### src/rtl/io_port_buffer_pkg.sv
// rtl/io_port_buffer_pkg.sv - shared limits and sizing rules for the I/O port buffer queues
package io_port_buffer_pkg;

    localparam int DEPTH_MIN = 4;

    function automatic int count_width(input int depth_width);
        return depth_width + 1;
    endfunction

    // Queue depth must be a power of two, at least DEPTH_MIN, with the reserve strictly inside it.
    function automatic bit depth_legal(input int depth, input int depth_width, input int reserve);
        return (depth >= DEPTH_MIN) && (depth == (1 << depth_width)) && (reserve < depth);
    endfunction

endpackage

### src/rtl/io_port_fifo.sv
// rtl/io_port_fifo.sv - single-clock FIFO with combinational head and occupancy count
module io_port_fifo
    import io_port_buffer_pkg::*;
#(
    parameter int WIDTH       = 36,
    parameter int DEPTH       = 8,
    parameter int DEPTH_WIDTH = 3
) (
    input  logic                                 clock,
    input  logic                                 reset_n,
    input  logic                                 push,
    input  logic [WIDTH-1:0]                     push_data,
    input  logic                                 pop,
    output logic [WIDTH-1:0]                     head_data,
    output logic [count_width(DEPTH_WIDTH)-1:0] count,
    output logic                                 full,
    output logic                                 empty
);

    localparam int CW = count_width(DEPTH_WIDTH);
    localparam logic [CW-1:0] DEPTH_C = CW'(DEPTH);

    logic [WIDTH-1:0]       mem [DEPTH];
    logic [DEPTH_WIDTH-1:0] wr_ptr;
    logic [DEPTH_WIDTH-1:0] rd_ptr;
    logic [CW-1:0]          count_q;
    logic                   do_push;
    logic                   do_pop;

    assign full      = (count_q == DEPTH_C);
    assign empty     = (count_q == '0);
    assign do_push   = push && !full;
    assign do_pop    = pop && !empty;
    assign head_data = mem[rd_ptr];
    assign count     = count_q;

    // Storage is deliberately not reset; the count alone defines what is valid.
    always_ff @(posedge clock) begin
        if (do_push) begin
            mem[wr_ptr] <= push_data;
        end
    end

    always_ff @(posedge clock) begin
        if (!reset_n) begin
            wr_ptr  <= '0;
            rd_ptr  <= '0;
            count_q <= '0;
        end else begin
            if (do_push) begin
                wr_ptr <= wr_ptr + 1'b1;
            end
            if (do_pop) begin
                rd_ptr <= rd_ptr + 1'b1;
            end
            case ({do_push, do_pop})
                2'b10:   count_q <= count_q + 1'b1;
                2'b01:   count_q <= count_q - 1'b1;
                default: count_q <= count_q;
            endcase
        end
    end

endmodule

### src/rtl/io_port_buffer.sv
// rtl/io_port_buffer.sv - read/write queue pair between external stream ports and the Datapath
module io_port_buffer
    import io_port_buffer_pkg::*;
#(
    parameter int WORD_WIDTH    = 36,
    parameter int DEPTH         = 8,
    parameter int DEPTH_WIDTH   = 3,
    parameter int WRITE_RESERVE = 6
) (
    input  logic                  clock,
    input  logic                  reset_n,
    input  logic                  in_valid,
    input  logic [WORD_WIDTH-1:0] in_data,
    output logic                  in_ready,
    input  logic                  io_rden,
    output logic [WORD_WIDTH-1:0] io_read_data,
    output logic                  io_read_EF,
    input  logic                  io_wren,
    input  logic [WORD_WIDTH-1:0] io_write_data,
    output logic                  io_write_EF,
    output logic                  out_valid,
    output logic [WORD_WIDTH-1:0] out_data,
    input  logic                  out_ready,
    output logic                  overflow
);

    localparam int CW = count_width(DEPTH_WIDTH);
    localparam logic [CW-1:0] DEPTH_C   = CW'(DEPTH);
    localparam logic [CW-1:0] RESERVE_C = CW'(WRITE_RESERVE);

    logic [WORD_WIDTH-1:0] rd_head;
    logic [CW-1:0]         rd_count;
    logic                  rd_full;
    logic                  rd_empty;
    logic [CW-1:0]         wr_count;
    logic                  wr_full;
    logic                  wr_empty;
    logic [CW-1:0]         wr_count_next;
    logic                  wr_push_ok;
    logic                  wr_pop_ok;

    io_port_fifo #(
        .WIDTH       (WORD_WIDTH),
        .DEPTH       (DEPTH),
        .DEPTH_WIDTH (DEPTH_WIDTH)
    ) u_read_fifo (
        .clock     (clock),
        .reset_n   (reset_n),
        .push      (in_valid),
        .push_data (in_data),
        .pop       (io_rden),
        .head_data (rd_head),
        .count     (rd_count),
        .full      (rd_full),
        .empty     (rd_empty)
    );

    io_port_fifo #(
        .WIDTH       (WORD_WIDTH),
        .DEPTH       (DEPTH),
        .DEPTH_WIDTH (DEPTH_WIDTH)
    ) u_write_fifo (
        .clock     (clock),
        .reset_n   (reset_n),
        .push      (io_wren),
        .push_data (io_write_data),
        .pop       (out_ready),
        .head_data (out_data),
        .count     (wr_count),
        .full      (wr_full),
        .empty     (wr_empty)
    );

    assign in_ready   = (rd_count < DEPTH_C);
    assign io_read_EF = (rd_count != '0);
    assign out_valid  = !wr_empty;

    assign wr_push_ok    = io_wren && !wr_full;
    assign wr_pop_ok     = out_ready && !wr_empty;
    assign wr_count_next = wr_count + CW'(wr_push_ok) - CW'(wr_pop_ok);

    // The write flag is registered from the next count so it lines up with the queue state.
    always_ff @(posedge clock) begin
        if (!reset_n) begin
            io_read_data <= '0;
            overflow     <= 1'b0;
            io_write_EF  <= 1'b1;
        end else begin
            if (io_rden && !rd_empty) begin
                io_read_data <= rd_head;
            end
            if ((io_rden && rd_empty) || (io_wren && wr_full)) begin
                overflow <= 1'b1;
            end
            io_write_EF <= ((DEPTH_C - wr_count_next) > RESERVE_C);
        end
    end

    logic unused_ok;
    assign unused_ok = rd_full;

endmodule

### config.mk
export PLATFORM = asap7
export DESIGN_NAME = io_port_buffer
export DESIGN_NICKNAME = d
export VERILOG_FILES = /design/src/rtl/io_port_buffer_pkg.sv /design/src/rtl/io_port_fifo.sv /design/src/rtl/io_port_buffer.sv
export SDC_FILE = /design/constraint.sdc
export NUM_CORES = 1
export LEC_CHECK = 0
export ABC_AREA = 1
export BUFFER_PORTS_ARGS = -buffer_cell BUFx3_ASAP7_75t_R
export CORE_UTILIZATION = 50
export CORNER = TC
export CTS_CLUSTER_SIZE = 24
export DETAILED_ROUTE_END_ITERATION = 16
export HOLD_SLACK_MARGIN = 15.0
export PLACE_DENSITY = 0.72
export SLEW_MARGIN = 25
export SYNTH_ARGS = -nofsm -noshare
export SYNTH_HDL_FRONTEND = slang
export SYNTH_SLANG_ARGS = --single-unit
### constraint.sdc
# times in ps, capacitances in fF
create_clock -name clock -period 377 [get_ports clock]
set_input_delay 75.4 -clock clock [delete_from_list [all_inputs] [get_ports clock]]
set_output_delay 75.4 -clock clock [all_outputs]
set_load 1 [all_outputs]
Word level (Yosys, flattened, before mapping)
Memory sizes are Yosys's and may differ from the RTL's. A register that Yosys moved wholly into a read port is not among the register bits.
Cells that the tools add are included.

word-level totals
  register bits after elaboration = 22
  input bits = 78
  logic and storage cells = 54
  memories kept = 2
  memory bits (writable) = 576
  output and inout bits = 77

cells by class
  muxes and demuxes = 8
  order comparisons = 2
  reduce and logical (&&, ||, !) cells = 17
  eq/ne operators = 6
  $add $sub $neg = 11

memories
  memory            words  width  read ports  clocked after Yosys merged registers in  write ports  RTL line            source
  u_read_fifo.mem   8      36     1           1                                        1            io_port_fifo.sv:23  logic [WIDTH-1:0] mem [DEPTH];
  u_write_fifo.mem  8      36     1           1                                        1            io_port_fifo.sv:23

operator list
  kind                 number
  $pmux 4 s2           2
  $add 3x1->3 const B  4
  $add 4x1->4 const B  2
  $eq 4x4->1 const B   2
  $logic_not 4->1      2
  $sub 4x1->4 const B  2
  $logic_and 1x1->1    6
  $mux 3               2
  $logic_not 1->1      5
  $add 4x1->4          1
  $eq 2x1->1 const B   2
  $eq 2x2->1 const B   2
  $gt 4x3->1 const B   1
  $lt 4x4->1 const B   1
  $mux 1               4
  $reduce_bool 2->1    2
  $reduce_bool 4->1    1
  $sub 4x1->4          1
  $sub 4x4->4 const A  1
  $logic_or 1x1->1     1

Longest topological paths before layout
Gate-level depths: netlist (run 1).

  depth after elaboration = 7
  mapped depth = 11
  mapped depth without buffers = 11

Hierarchy
From an unflattened synthesis (run 1), not the netlist that was laid out.

second synthesis, totals
  cell total of the unflattened synthesis = 3,111
  area, all modules = 414.728 um2

by module, submodules not included
  module                       cells each  instances  area each (um2)  sequential area each (um2)
  io_port_fifo (u_write_fifo)  1,466       1          195.780          87.772
  io_port_fifo (u_read_fifo)   1,463       1          195.664          87.772
  io_port_buffer               182         1          23.284           11.081

Worst setup path after synthesis (run 1)
OpenSTA, ideal clock, no wires.

  path kind = reg-to-reg
  from = reg u_read_fifo.count_q[2] (netlist: u_read_fifo.count[2])
  to = reg u_read_fifo.count_q[2] (netlist: u_read_fifo.count[2])
  setup slack = 68.2 ps
  setup time = 21.5 ps
  stages on the path, launching flop included = 11
  arrival time = 287.3 ps
  path buffers = 0
  required time = 355.5 ps
  period minus slack after synthesis = 308.8 ps
  cells stage by stage = DFFHQNx1 INVx1 NOR2x1 AOI21x1 INVx1 NAND2x1 INVx1 FAx1 XOR2x2 OA21x2 AOI21x1

on the way
  longest elaborated chain between the ends = 5
  elaborated cells between the ends (all ways) = 12
  those cells by class = 2 x add/sub; 3 x eq/ne; 1 x mux; 6 x reduce/logical

ends and longest elaborated chain
  item                                                    RTL line                                source
  from (decl)                                             io_port_fifo.sv:26                      logic [CW-1:0] count_q;
  from (signal assigned)                                  io_port_fifo.sv:57                      2'b10: count_q <= count_q + 1'b1;
  from (signal assigned)                                  io_port_fifo.sv:58                      2'b01: count_q <= count_q - 1'b1;
  from (signal assigned)                                  io_port_fifo.sv:59                      default: count_q <= count_q;
  $eq 4x4->1 / $logic_not 4->1 (equally long branches)    io_port_fifo.sv:30, io_port_fifo.sv:31
  $logic_not 1->1, on equally long branches               io_port_fifo.sv:32, io_port_fifo.sv:33
  $logic_and 1x1->1, on equally long branches             io_port_fifo.sv:32, io_port_fifo.sv:33
  $eq 2x1->1 / $eq 2x2->1 (equally long branches)         io_port_fifo.sv:56                      case ({do_push, do_pop})
  $pmux 4 s2 / $reduce_bool 2->1 (equally long branches)  n/a

Several ways; a longest one is shown, not always the timed one.
A chain may end at the register's enable or synchronous reset.

==> results of run 1 <==
==> cell type report <==
| type | instances | area, um2 | area share (%) |
|---|---|---|---|
| multi-input combinational | 2207 | 213 | 46.1 |
| sequential | 637 | 186 | 40.2 |
| timing repair buffer | 346 | 34.9 | 7.55 |
| clock buffer | 59 | 15.3 | 3.30 |
| tap | 268 | 7.81 | 1.69 |
| inverter | 77 | 3.60 | 0.779 |
| clock inverter | 7 | 1.76 | 0.382 |
==> cell families after synthesis <==
family / Yosys count / share of synthesized area [%]
compound gates: 1337 / 31.9
xor+xnor: 1 / 0.0375
fa+ha+maj: 1 / 0.0478
buf+inv: 358 / 6.67
flops: 637 / 43.5
simple gates: 868 / 17.8
==> synthesized netlist by cell type, drive strengths merged <==
master / instances / area (um2)
NOR2: 484 / 42.3
INV: 77 / 3.40
OAI21: 120 / 14.0
AO21: 549 / 48.0
OR4: 1 / 0.102
OA21: 260 / 26.5
AOI221: 2 / 0.408
AOI21: 405 / 47.2
BUF: 281 / 25.1
FA: 1 / 0.204
OAI22: 1 / 0.146
OR3: 10 / 0.875
DFFHQN: 637 / 186
AND2: 9 / 0.846
AND3: 12 / 1.05
NAND2: 352 / 31.0
XOR2: 1 / 0.160
==> power by group <==
part / total (mW) / leakage, nW / switching, mW / internal, mW
Combinational: 2.30 / 270 / 1.12 / 1.18
Sequential: 3.32 / 141 / 0.377 / 2.94
Clock: 1.59 / 25.0 / 0.731 / 0.861
==> sequential cells by signal (all words and copies together) (netlist names), 3 cells and up, named ones only <==
register and count:
u_read_fifo.mem 288, u_write_fifo.wr_ptr 3, io_read_data 36, u_read_fifo.count 4, u_write_fifo.rd_ptr 3, u_write_fifo.mem 288, u_read_fifo.rd_ptr 3, u_read_fifo.wr_ptr 3
u_write_fifo.count 4
==> worst max-delay path: stages (launching register included) <==
cell	delay, ps
DFFHQNx3	80
INVx5	22
BUFx12f	26
AO21x1	32
AO21x1	25
AO21x1	24
NAND2x1	14
BUFx3	18
==> routing by layer <==
metal  vias up  GRT usage (%)
M7           -              0
M6           0              0
M3        1201           22.7
M5           2           1.68
M2       15510           24.1
M4         157           1.70
M1       10846              -
==> metrics by stage <==
step / cell area, um2 / hold WS [ps]
floorplan: 427 / 50.5
global placement: 437 / 51.6
detailed placement: 437 / 52.1
CTS: 461 / 15.3
global route: 462 / 16.3
finish: 462 / 21.0
==> worst max path at each step <==
| stage | startpoint | endpoint | slack [ps] |
|---|---|---|---|
| finish | flop | out_data[30] | -50 |
| global route | flop | out_data[10] | -63 |
| floorplan | u_read_fifo.count[2]$_SDFFE_PN0P_ | u_read_fifo.count[2]$_SDFFE_PN0P_ | 68 |
| global placement | io_wren | u_write_fifo.mem[1][2]$_DFFE_PP_ | 31 |
| detailed placement | io_wren | u_write_fifo.mem[1][0]$_DFFE_PP_ | 27 |
| CTS | flop | out_data[10] | -49 |
==> what timing repair did <==
| item | 4_1_cts | 5_1_grt |
|---|---|---|
| resized for setup | 30 | 5 |
| endpoints found under the setup margin | 36 | 36 |
| pin swaps | 3 | 14 |
| hold buffers | 77 | 0 |
| cloned | 3 | 2 |
| setup buffers | 4 | 3 |
| hold endpoints to repair | 577 | 0 |
==> results_dict.tcl, run 1 <==
set metrics [dict create \
    cts_tree "done" \
    power_density_mw_per_mm2 15600 \
    tightest_slew_ps 179 \
    ys_seq_area_share_pct 43.5 \
    wl_m4_um 650 \
    syn_inst 3202 \
    cts_num_sinks 637 \
    period_needed_ps 427 \
    die_h_um 31.2 \
    r2r_slack_ps 43 \
    synth_area_per_cell_um2 0.133 \
    r2r_end "u_write_fifo.mem[5][23]$_DFFE_PP_" \
    wl_m3_mm 4.39 \
    crit_type "flop to primary output" \
    failed_checks "setup timing" \
    finClkSkew_ps 9.95 \
    track_usage_pct 10.4 \
    wl_m2_mm 3.29 \
    rr_worst_depth 8 \
    port_buffers 154 \
    layout_commonest_cell "DFFHQNx1" \
    gr-total-overflow 0 \
    maxSlewViolCount 0 \
    wl_per_cell_um 2.37 \
    dpl.cell_count 3446 \
    cts_htree_levels 2 \
    fin_cells 3601 \
    drt_iter0_drc 428 \
    dieArea_um2 975 \
    min_path_cells 3 \
    syn_area_um2 427 \
    fin_util_pct 54.9 \
    grt_max_degree 86 \
    dp_slack_ps 26.7 \
    fin_setup_tns_ps -1541 \
    clk_pin_slew_ps 16 \
    antenna_left 0 \
    fin_crit_sh_pct 113 \
    grt_pass1_vias 25891 \
    crit_required_ps 302 \
    cp_max_fo 35 \
    route.detailed.drc 0 \
    via_count 27716 \
    setup_viol 36 \
    clock.fmax_mhz 2340 \
    max_slew_margin_pct 44.2 \
    synthDistinctLibCells 24 \
    drtPass1Iterations 4 \
    hpwl_mm 5.46 \
    finalPower_mw 7.21 \
    layout.filler_cells 4040 \
    clock_latency_ps 96 \
    area_delta_synth_final_pct 8.19 \
    rows 107 \
    fin_ws_ps -49.8 \
    vdd_drop_max_uv 5970 \
    antenna_cells 0 \
    gp_routability_congestion 0.556 \
    layout.nets 3386 \
    hold_viol_final 0 \
    grt_first_pass_wirelength_mm 13.4 \
    final_cell_mix "633 x DFFHQNx1, 549 x AO21x1, 484 x NOR2x1, 405 x AOI21x1, 349 x NAND2x1" \
    root_buffer "BUFx8" \
    numCtsBuffers 38 \
    routed_wirelength_mm 8.52 \
    synth_nets 3281 \
    start_kind "flop" \
    io_pins 155 \
    outcome "finished, violations left" \
    endpoint_kind "primary output" \
    rsz0062_at_grt "yes" \
    p_leak_nw 435 \
    die_w_um 31.2 \
    cap_viol_max_count 0 \
    hold_end "u_write_fifo.count[3]$_SDFFE_PN0P_" \
    fp.coreArea_um2 842 \
    vias_per_cell 7.70 \
    start_util_pct 50.7 \
    hold_start "reset_n" \
    cts_buffer_depth 3 \
    critPathArrivalTime_ps 351 \
    yosysWarnings 1 \
    min_path_type "input pin to flop" \
    synth-seq-cells 637 \
    r2r-start "u_write_fifo.count[2]$_SDFFE_PN0P_" \
    drive_above_1_share_pct 20.9 \
]
Power figures use the tool's default switching activity.
==> run 2: changes to the inputs <==
--- a/config.mk
+++ b/config.mk
@@ -16,4 +16,6 @@
 export SLEW_MARGIN = 25
 export SYNTH_ARGS = -nofsm -noshare
 export SYNTH_HDL_FRONTEND = slang
+export SYNTH_HIERARCHICAL = 1
+export SYNTH_MINIMUM_KEEP_SIZE = 0
 export SYNTH_SLANG_ARGS = --single-unit
==> run 2 against run 1 <==
  * The run still ends with setup timing unresolved
  * Design area is 2.7% lower
  * Cell count is 1.9% lower
  * Sequential power is 5% higher
  * Sequential share of layout area is 1.3 points higher
  * Combinational power is 27% higher
  * Die area is 2.7% lower
  * Core utilization is 0.15 points lower
  * Worst setup slack better by 3.2 ps
  * Global-route usage is 0.089 points higher
  * Clock skew is 0.53 ps higher
  * First-iteration DRC count is 60% higher
  * Register-to-register slack worse by 23 ps
==> results_dict.tcl, run 2 <==
set metrics [dict create \
    cts_buffer_depth 3 \
    min_path_type "input pin to flop" \
    fp.coreArea_um2 822 \
    antenna_left 0 \
    endpoint_kind "primary output" \
    dpl_cell_area_um2 423 \
    syn_area_um2 415 \
    cts_tree "done" \
    dpl.cell_count 3371 \
    period_needed_ps 424 \
    max_stage_delay_ps 65 \
    layout_commonest_cell "AO21x1" \
    r2r-start "u_write_fifo/count[2]$_SDFFE_PN0P_" \
    min_path_cells 3 \
    setup_viol 36 \
    crit_chain "INVx2 -> BUFx12f -> AO21x1 -> AO21x1 -> AO21x1 -> NAND2x1 -> BUFx3" \
    drt_iter0_drc 684 \
    gr-total-overflow 0 \
    via_count 27758 \
    layout.filler_cells 3926 \
    vias_per_cell 7.86 \
    rows 106 \
    reg_top3 "u_read_fifo/mem (288), u_write_fifo/mem (288), io_read_data (36)" \
    drive_above_1_share_pct 32.4 \
    grt_first_pass_wirelength_mm 13.3 \
    cts_htree_levels 2 \
    drtPass1Iterations 4 \
    dp_slack_ps 41.7 \
    finalPower_mw 7.92 \
    route.detailed.drc 0 \
    fin_util_pct 54.7 \
    io_pins 155 \
    synth_nets 3190 \
    crit_cells 7 \
    r2r_slack_ps 19 \
    cap_viol_max_count 0 \
    fin_cells 3533 \
    track_usage_pct 10.5 \
    port_buffers 154 \
    gp_routability_congestion 0.564 \
    hold_end "u_write_fifo/mem[2][23]$_DFFE_PP_" \
    dieArea_um2 948 \
    cpLargestDelayFamily "compound AO/OA/AOI/OAI gates" \
    cp_max_fo 72 \
    rsz0062_at_grt "yes" \
    numCtsBuffers 36 \
    maxSlewViolCount 0 \
    outcome "finished, violations left" \
    critPathArrivalTime_ps 348 \
    clock_latency_ps 95 \
    grt_max_degree 145 \
    slowest_stage "DFFHQNx2" \
    hold_viol_final 0 \
    area_delta_synth_final_pct 8.47 \
    clock.fmax_mhz 2360 \
    crit_type "flop to primary output" \
    synth_area_per_cell_um2 0.133 \
    rr_worst_depth 7 \
    cts_num_sinks 640 \
    yosysWarnings 34 \
    cp_num_buf_inv 3 \
    power_density_mw_per_mm2 17600 \
    finClkSkew_ps 10.5 \
    max_slew_margin_pct 32.3 \
    failed_checks "setup timing" \
    layout.nets 3319 \
    final_cell_mix "729 x AO21x1, 636 x DFFHQNx1, 628 x NAND2x1, 513 x OA21x2, 184 x BUFx3" \
    die_w_um 30.8 \
    start_kind "flop" \
    antenna_cells 0 \
    die_h_um 30.8 \
    start_util_pct 50.4 \
    fin_ws_ps -46.6 \
    tightest_slew_ps 217 \
    grt_pass1_vias 25597 \
    fin_setup_tns_ps -1519 \
    vdd_drop_max_uv 5540 \
    crit_required_ps 302 \
    root_buffer "BUFx8" \
    routed_wirelength_mm 8.86 \
    p_leak_nw 430 \
    fin_crit_sh_pct 112 \
    syn_inst 3110 \
    design_area_um2 450 \
    clk_pin_slew_ps 21 \
    hpwl_mm 5.02 \
    hold_start "io_write_data[23]" \
    wl_per_cell_um 2.51 \
    whs_ps 23.7 \
    cpMostUsedCell "AO21x1" \
    r2r_end "u_write_fifo/mem[0][14]$_DFFE_PP_" \
]
## run 2: worst max-delay path by stage
| stage | from | end | slack (ps) |
|---|---|---|---|
| 6_report | flop | out_data[4] | -47 |
| 5_1_grt | flop | out_data[32] | -59 |
| 4_1_cts | flop | out_data[32] | -46 |
| 3_5_place_dp | u_write_fifo/count[2]$_SDFFE_PN0P_ | u_write_fifo/count[2]$_SDFFE_PN0P_ | 42 |
| 3_3_place_gp | u_read_fifo/count[2]$_SDFFE_PN0P_ | u_read_fifo/mem[7][15]$_DFFE_PP_ | 46 |
| 2_1_floorplan | flop | out_data[11] | 73 |
## run 2: area by class of cell
| cell class | count | area (um2) | area share, % |
|---|---|---|---|
| clock buffers | 56 | 14.2 | 3.15 |
| clock inverters | 10 | 1.20 | 0.266 |
| inverters | 80 | 3.98 | 0.885 |
| multi-input cells | 2155 | 201 | 44.8 |
| flip-flops and latches | 640 | 187 | 41.5 |
| well taps | 266 | 7.76 | 1.72 |
| repair buffers | 325 | 34.5 | 7.68 |
| repair inverters | 1 | 0.117 | 0.0259 |
## run 2: worst min-delay path, cell delays in order
cell    delay, ps
BUFx2          15
BUFx3          22
OA21x2         25
## run 2: repair_timing
item	4_1_cts	5_1_grt
endpoints found under the setup margin	36	36
hold buffers	72	0
setup buffers	1	3
gates cloned	3	17
endpoints found under the hold margin	576	0
pin swaps	0	18
resized for setup	17	37
## run 2: routing by layer
metal / vias to the layer above / share of wire [%] / GRT usage, % / wire length (um)
M7: - / 0 / 0 / 0
M1: 10730 / - / - / -
M6: 0 / 0 / 0 / 0
M3: 1489 / 51 / 22.4 / 4470
M2: 15362 / 39 / 24.8 / 3470
M4: 177 / 7.6 / 1.59 / 674
M5: 0 / 2.7 / 2.02 / 239
## run 2: where the power goes
| group | leakage, nW | internal (mW) | switching (mW) |
|---|---|---|---|
| Combinational | 264 | 1.69 | 1.24 |
| Clock | 23.0 | 0.795 | 0.717 |
| Sequential | 142 | 3.06 | 0.416 |
| Total | 430 | 5.55 | 2.37 |
==> run 3: changes to the inputs <==
--- a/config.mk
+++ b/config.mk
@@ -7,12 +7,13 @@
 export LEC_CHECK = 0
 export ABC_AREA = 1
 export BUFFER_PORTS_ARGS = -buffer_cell BUFx3_ASAP7_75t_R
-export CORE_UTILIZATION = 50
+export CORE_UTILIZATION = 45
 export CORNER = TC
 export CTS_CLUSTER_SIZE = 24
 export DETAILED_ROUTE_END_ITERATION = 16
 export HOLD_SLACK_MARGIN = 15.0
-export PLACE_DENSITY = 0.72
+export PLACE_DENSITY = 0.67
+export RECOVER_POWER = 50
 export SLEW_MARGIN = 25
 export SYNTH_ARGS = -nofsm -noshare
 export SYNTH_HDL_FRONTEND = slang
==> run 3 against run 2 <==
  * The run still ends with setup timing unresolved
  * Register-to-register slack worse by 55 ps
  * Global-route usage is 0.82 points lower
  * Core utilization is 6.4 points lower
  * Critical endpoint is now out_data[27]
  * Largest cell class unchanged
  * Highest routed layer unchanged
==> results_dict.tcl, run 3 (synthesis results as in run 2) <==
set metrics [dict create \
    outcome "finished, violations left" \
    failed_checks "setup timing" \
    cts_buffer_depth 3 \
    critPathArrivalTime_ps 364 \
    area_delta_synth_final_pct 6.72 \
    reg_top3 "u_read_fifo/mem (288), u_write_fifo/mem (288), io_read_data (36)" \
    route.detailed.drc 0 \
    wl_m3_mm 4.24 \
    r2r_end "io_read_data[11]$_SDFFE_PN0P_" \
    io_pins 155 \
    busiest_layer "M2" \
    seq_area_um2 187 \
    max_stage_delay_ps 79 \
    antenna_cells 0 \
    grt_use_m3_pct 20.1 \
    finClkSkew_ps 9.49 \
    hold_viol_final 0 \
    min_path_type "input pin to flop" \
    grt_first_pass_wirelength_mm 13.4 \
    routed_wirelength_mm 8.66 \
    cpLargestDelayFamily "flip-flops" \
    track_usage_pct 9.66 \
    cp_num_buf_inv 3 \
    grt_max_degree 145 \
    grt_pass1_vias 25484 \
    period_needed_ps 439 \
    final_cell_mix "729 x AO21x1, 637 x NAND2x1, 636 x DFFHQNx1, 513 x OA21x2, 145 x BUFx3" \
    drtPass1Iterations 4 \
    whs_ps 23.3 \
    power_density_mw_per_mm2 17600 \
    dpl.cell_count 3389 \
    cp_max_fo 44 \
    layout.filler_cells 4402 \
    cts_htree_levels 2 \
    fin_crit_sh_pct 116 \
    cap_viol_max_count 0 \
    root_buffer "BUFx8" \
    cts_num_sinks 640 \
    gr-total-overflow 0 \
    crit_required_ps 302 \
    rsz0062_at_grt "yes" \
    fin_cells 3534 \
    rr_worst_depth 8 \
    vdd_drop_max_uv 4920 \
    dieArea_mm2 0.00105 \
    via_count 27223 \
    setup_viol 60 \
    slowest_stage "DFFHQNx3" \
    vias_per_cell 7.70 \
    fp.coreArea_um2 916 \
    multi_input_area_um2 200 \
    clock_latency_ps 95 \
    numCtsBuffers 36 \
    drive_above_1_share_pct 31.6 \
    cpMostUsedCell "AO21x1" \
    maxSlewViolCount 0 \
    grtUsagem4_pct 1.75 \
    endpoint_kind "primary output" \
    fin_ws_ps -62.2 \
    r2r_slack_ps -36 \
    cts_tree "done" \
    start_util_pct 45.3 \
    use_m2_pct 23.5 \
    dp_slack_ps 37.0 \
    wl_m4_um 636 \
    die_w_um 32.4 \
    max_slew_margin_pct 31.8 \
    crit_chain "INVx5 -> BUFx12f -> AO21x1 -> AO21x1 -> AO21x1 -> NAND2x1 -> BUFx3" \
    clock.fmax_mhz 2280 \
    die_h_um 32.4 \
    start_kind "flop" \
    tightest_slew_ps 218 \
    drt_iter0_drc 548 \
    fin_util_pct 48.3 \
    gp_routability_congestion 0.546 \
    port_buffers 154 \
    rows 112 \
    min_path_cells 3 \
    antenna_left 0 \
    endpoint "out_data[27]" \
    layout_commonest_cell "AO21x1" \
    wl_per_cell_um 2.45 \
    crit_cells 7 \
    wl_m2_mm 3.60 \
    clk_pin_slew_ps 19 \
    layout.nets 3308 \
    p_leak_nw 409 \
    crit_type "flop to primary output" \
    hpwl_mm 5.14 \
]
[run 3: area by class of cell]
| cell class | count | share of cell area [%] |
|---|---|---|
| Clock inverter | 10 | 0.270 |
| Inverter | 80 | 0.876 |
| Multi-Input combinational cell | 2155 | 45.3 |
| Clock buffer | 53 | 2.96 |
| Timing Repair Buffer | 315 | 6.55 |
| Tap cell | 281 | 1.85 |
| Sequential cell | 640 | 42.2 |
[run 3: repair_timing]
action	CTS	global route
gates cloned	1	5
gates resized for setup	10	8
hold buffers	72	0
setup endpoints to repair	36	36
pin swaps	17	32
setup buffers	1	2
endpoints found under the hold margin	576	0
[run 3: worst min-delay path, cell delays in order]
cell and delay (ps):
BUFx2 15, BUFx3 21, AO21x1 22
[run 3: power by group]
group / internal (mW) / switching (mW)
combinational: 1.64 / 1.20
sequential: 3.06 / 0.415
clock: 0.734 / 0.711
[run 3: worst min-delay path by stage]
stage,start,to
floorplan,u_read_fifo/rd_ptr[2]$_SDFFE_PN0P_,flop
global placement,u_read_fifo/rd_ptr[2]$_SDFFE_PN0P_,u_read_fifo/rd_ptr[2]$_SDFFE_PN0P_
detailed placement,u_read_fifo/rd_ptr[2]$_SDFFE_PN0P_,flop
CTS,in_data[0],u_read_fifo/mem[7][0]$_DFFE_PP_
global route,in_valid,u_read_fifo/wr_ptr[0]$_SDFFE_PN0P_
finish,in_data[0],u_read_fifo/mem[7][0]$_DFFE_PP_
[run 3: layer usage]
| metal | vias up | share of wire (%) |
|---|---|---|
| M1 | 10705 | - |
| M2 | 15082 | 42 |
| M3 | 1289 | 49 |
| M4 | 147 | 7.3 |
| M5 | 0 | 2.1 |
| M6 | 0 | 0 |
| M7 | - | 0 |
[run 3: per-stage QoR]
step / cell area [um2] / TNS [ps] / power (mW)
CTS: 444 / -1532 / 7.79
detailed placement: 423 / 0 / 6.36
global route: 442 / -3683 / 8.01
finish: 442 / -2097 / 7.77
floorplan: 415 / 0 / 5.90
global placement: 423 / 0 / 6.32
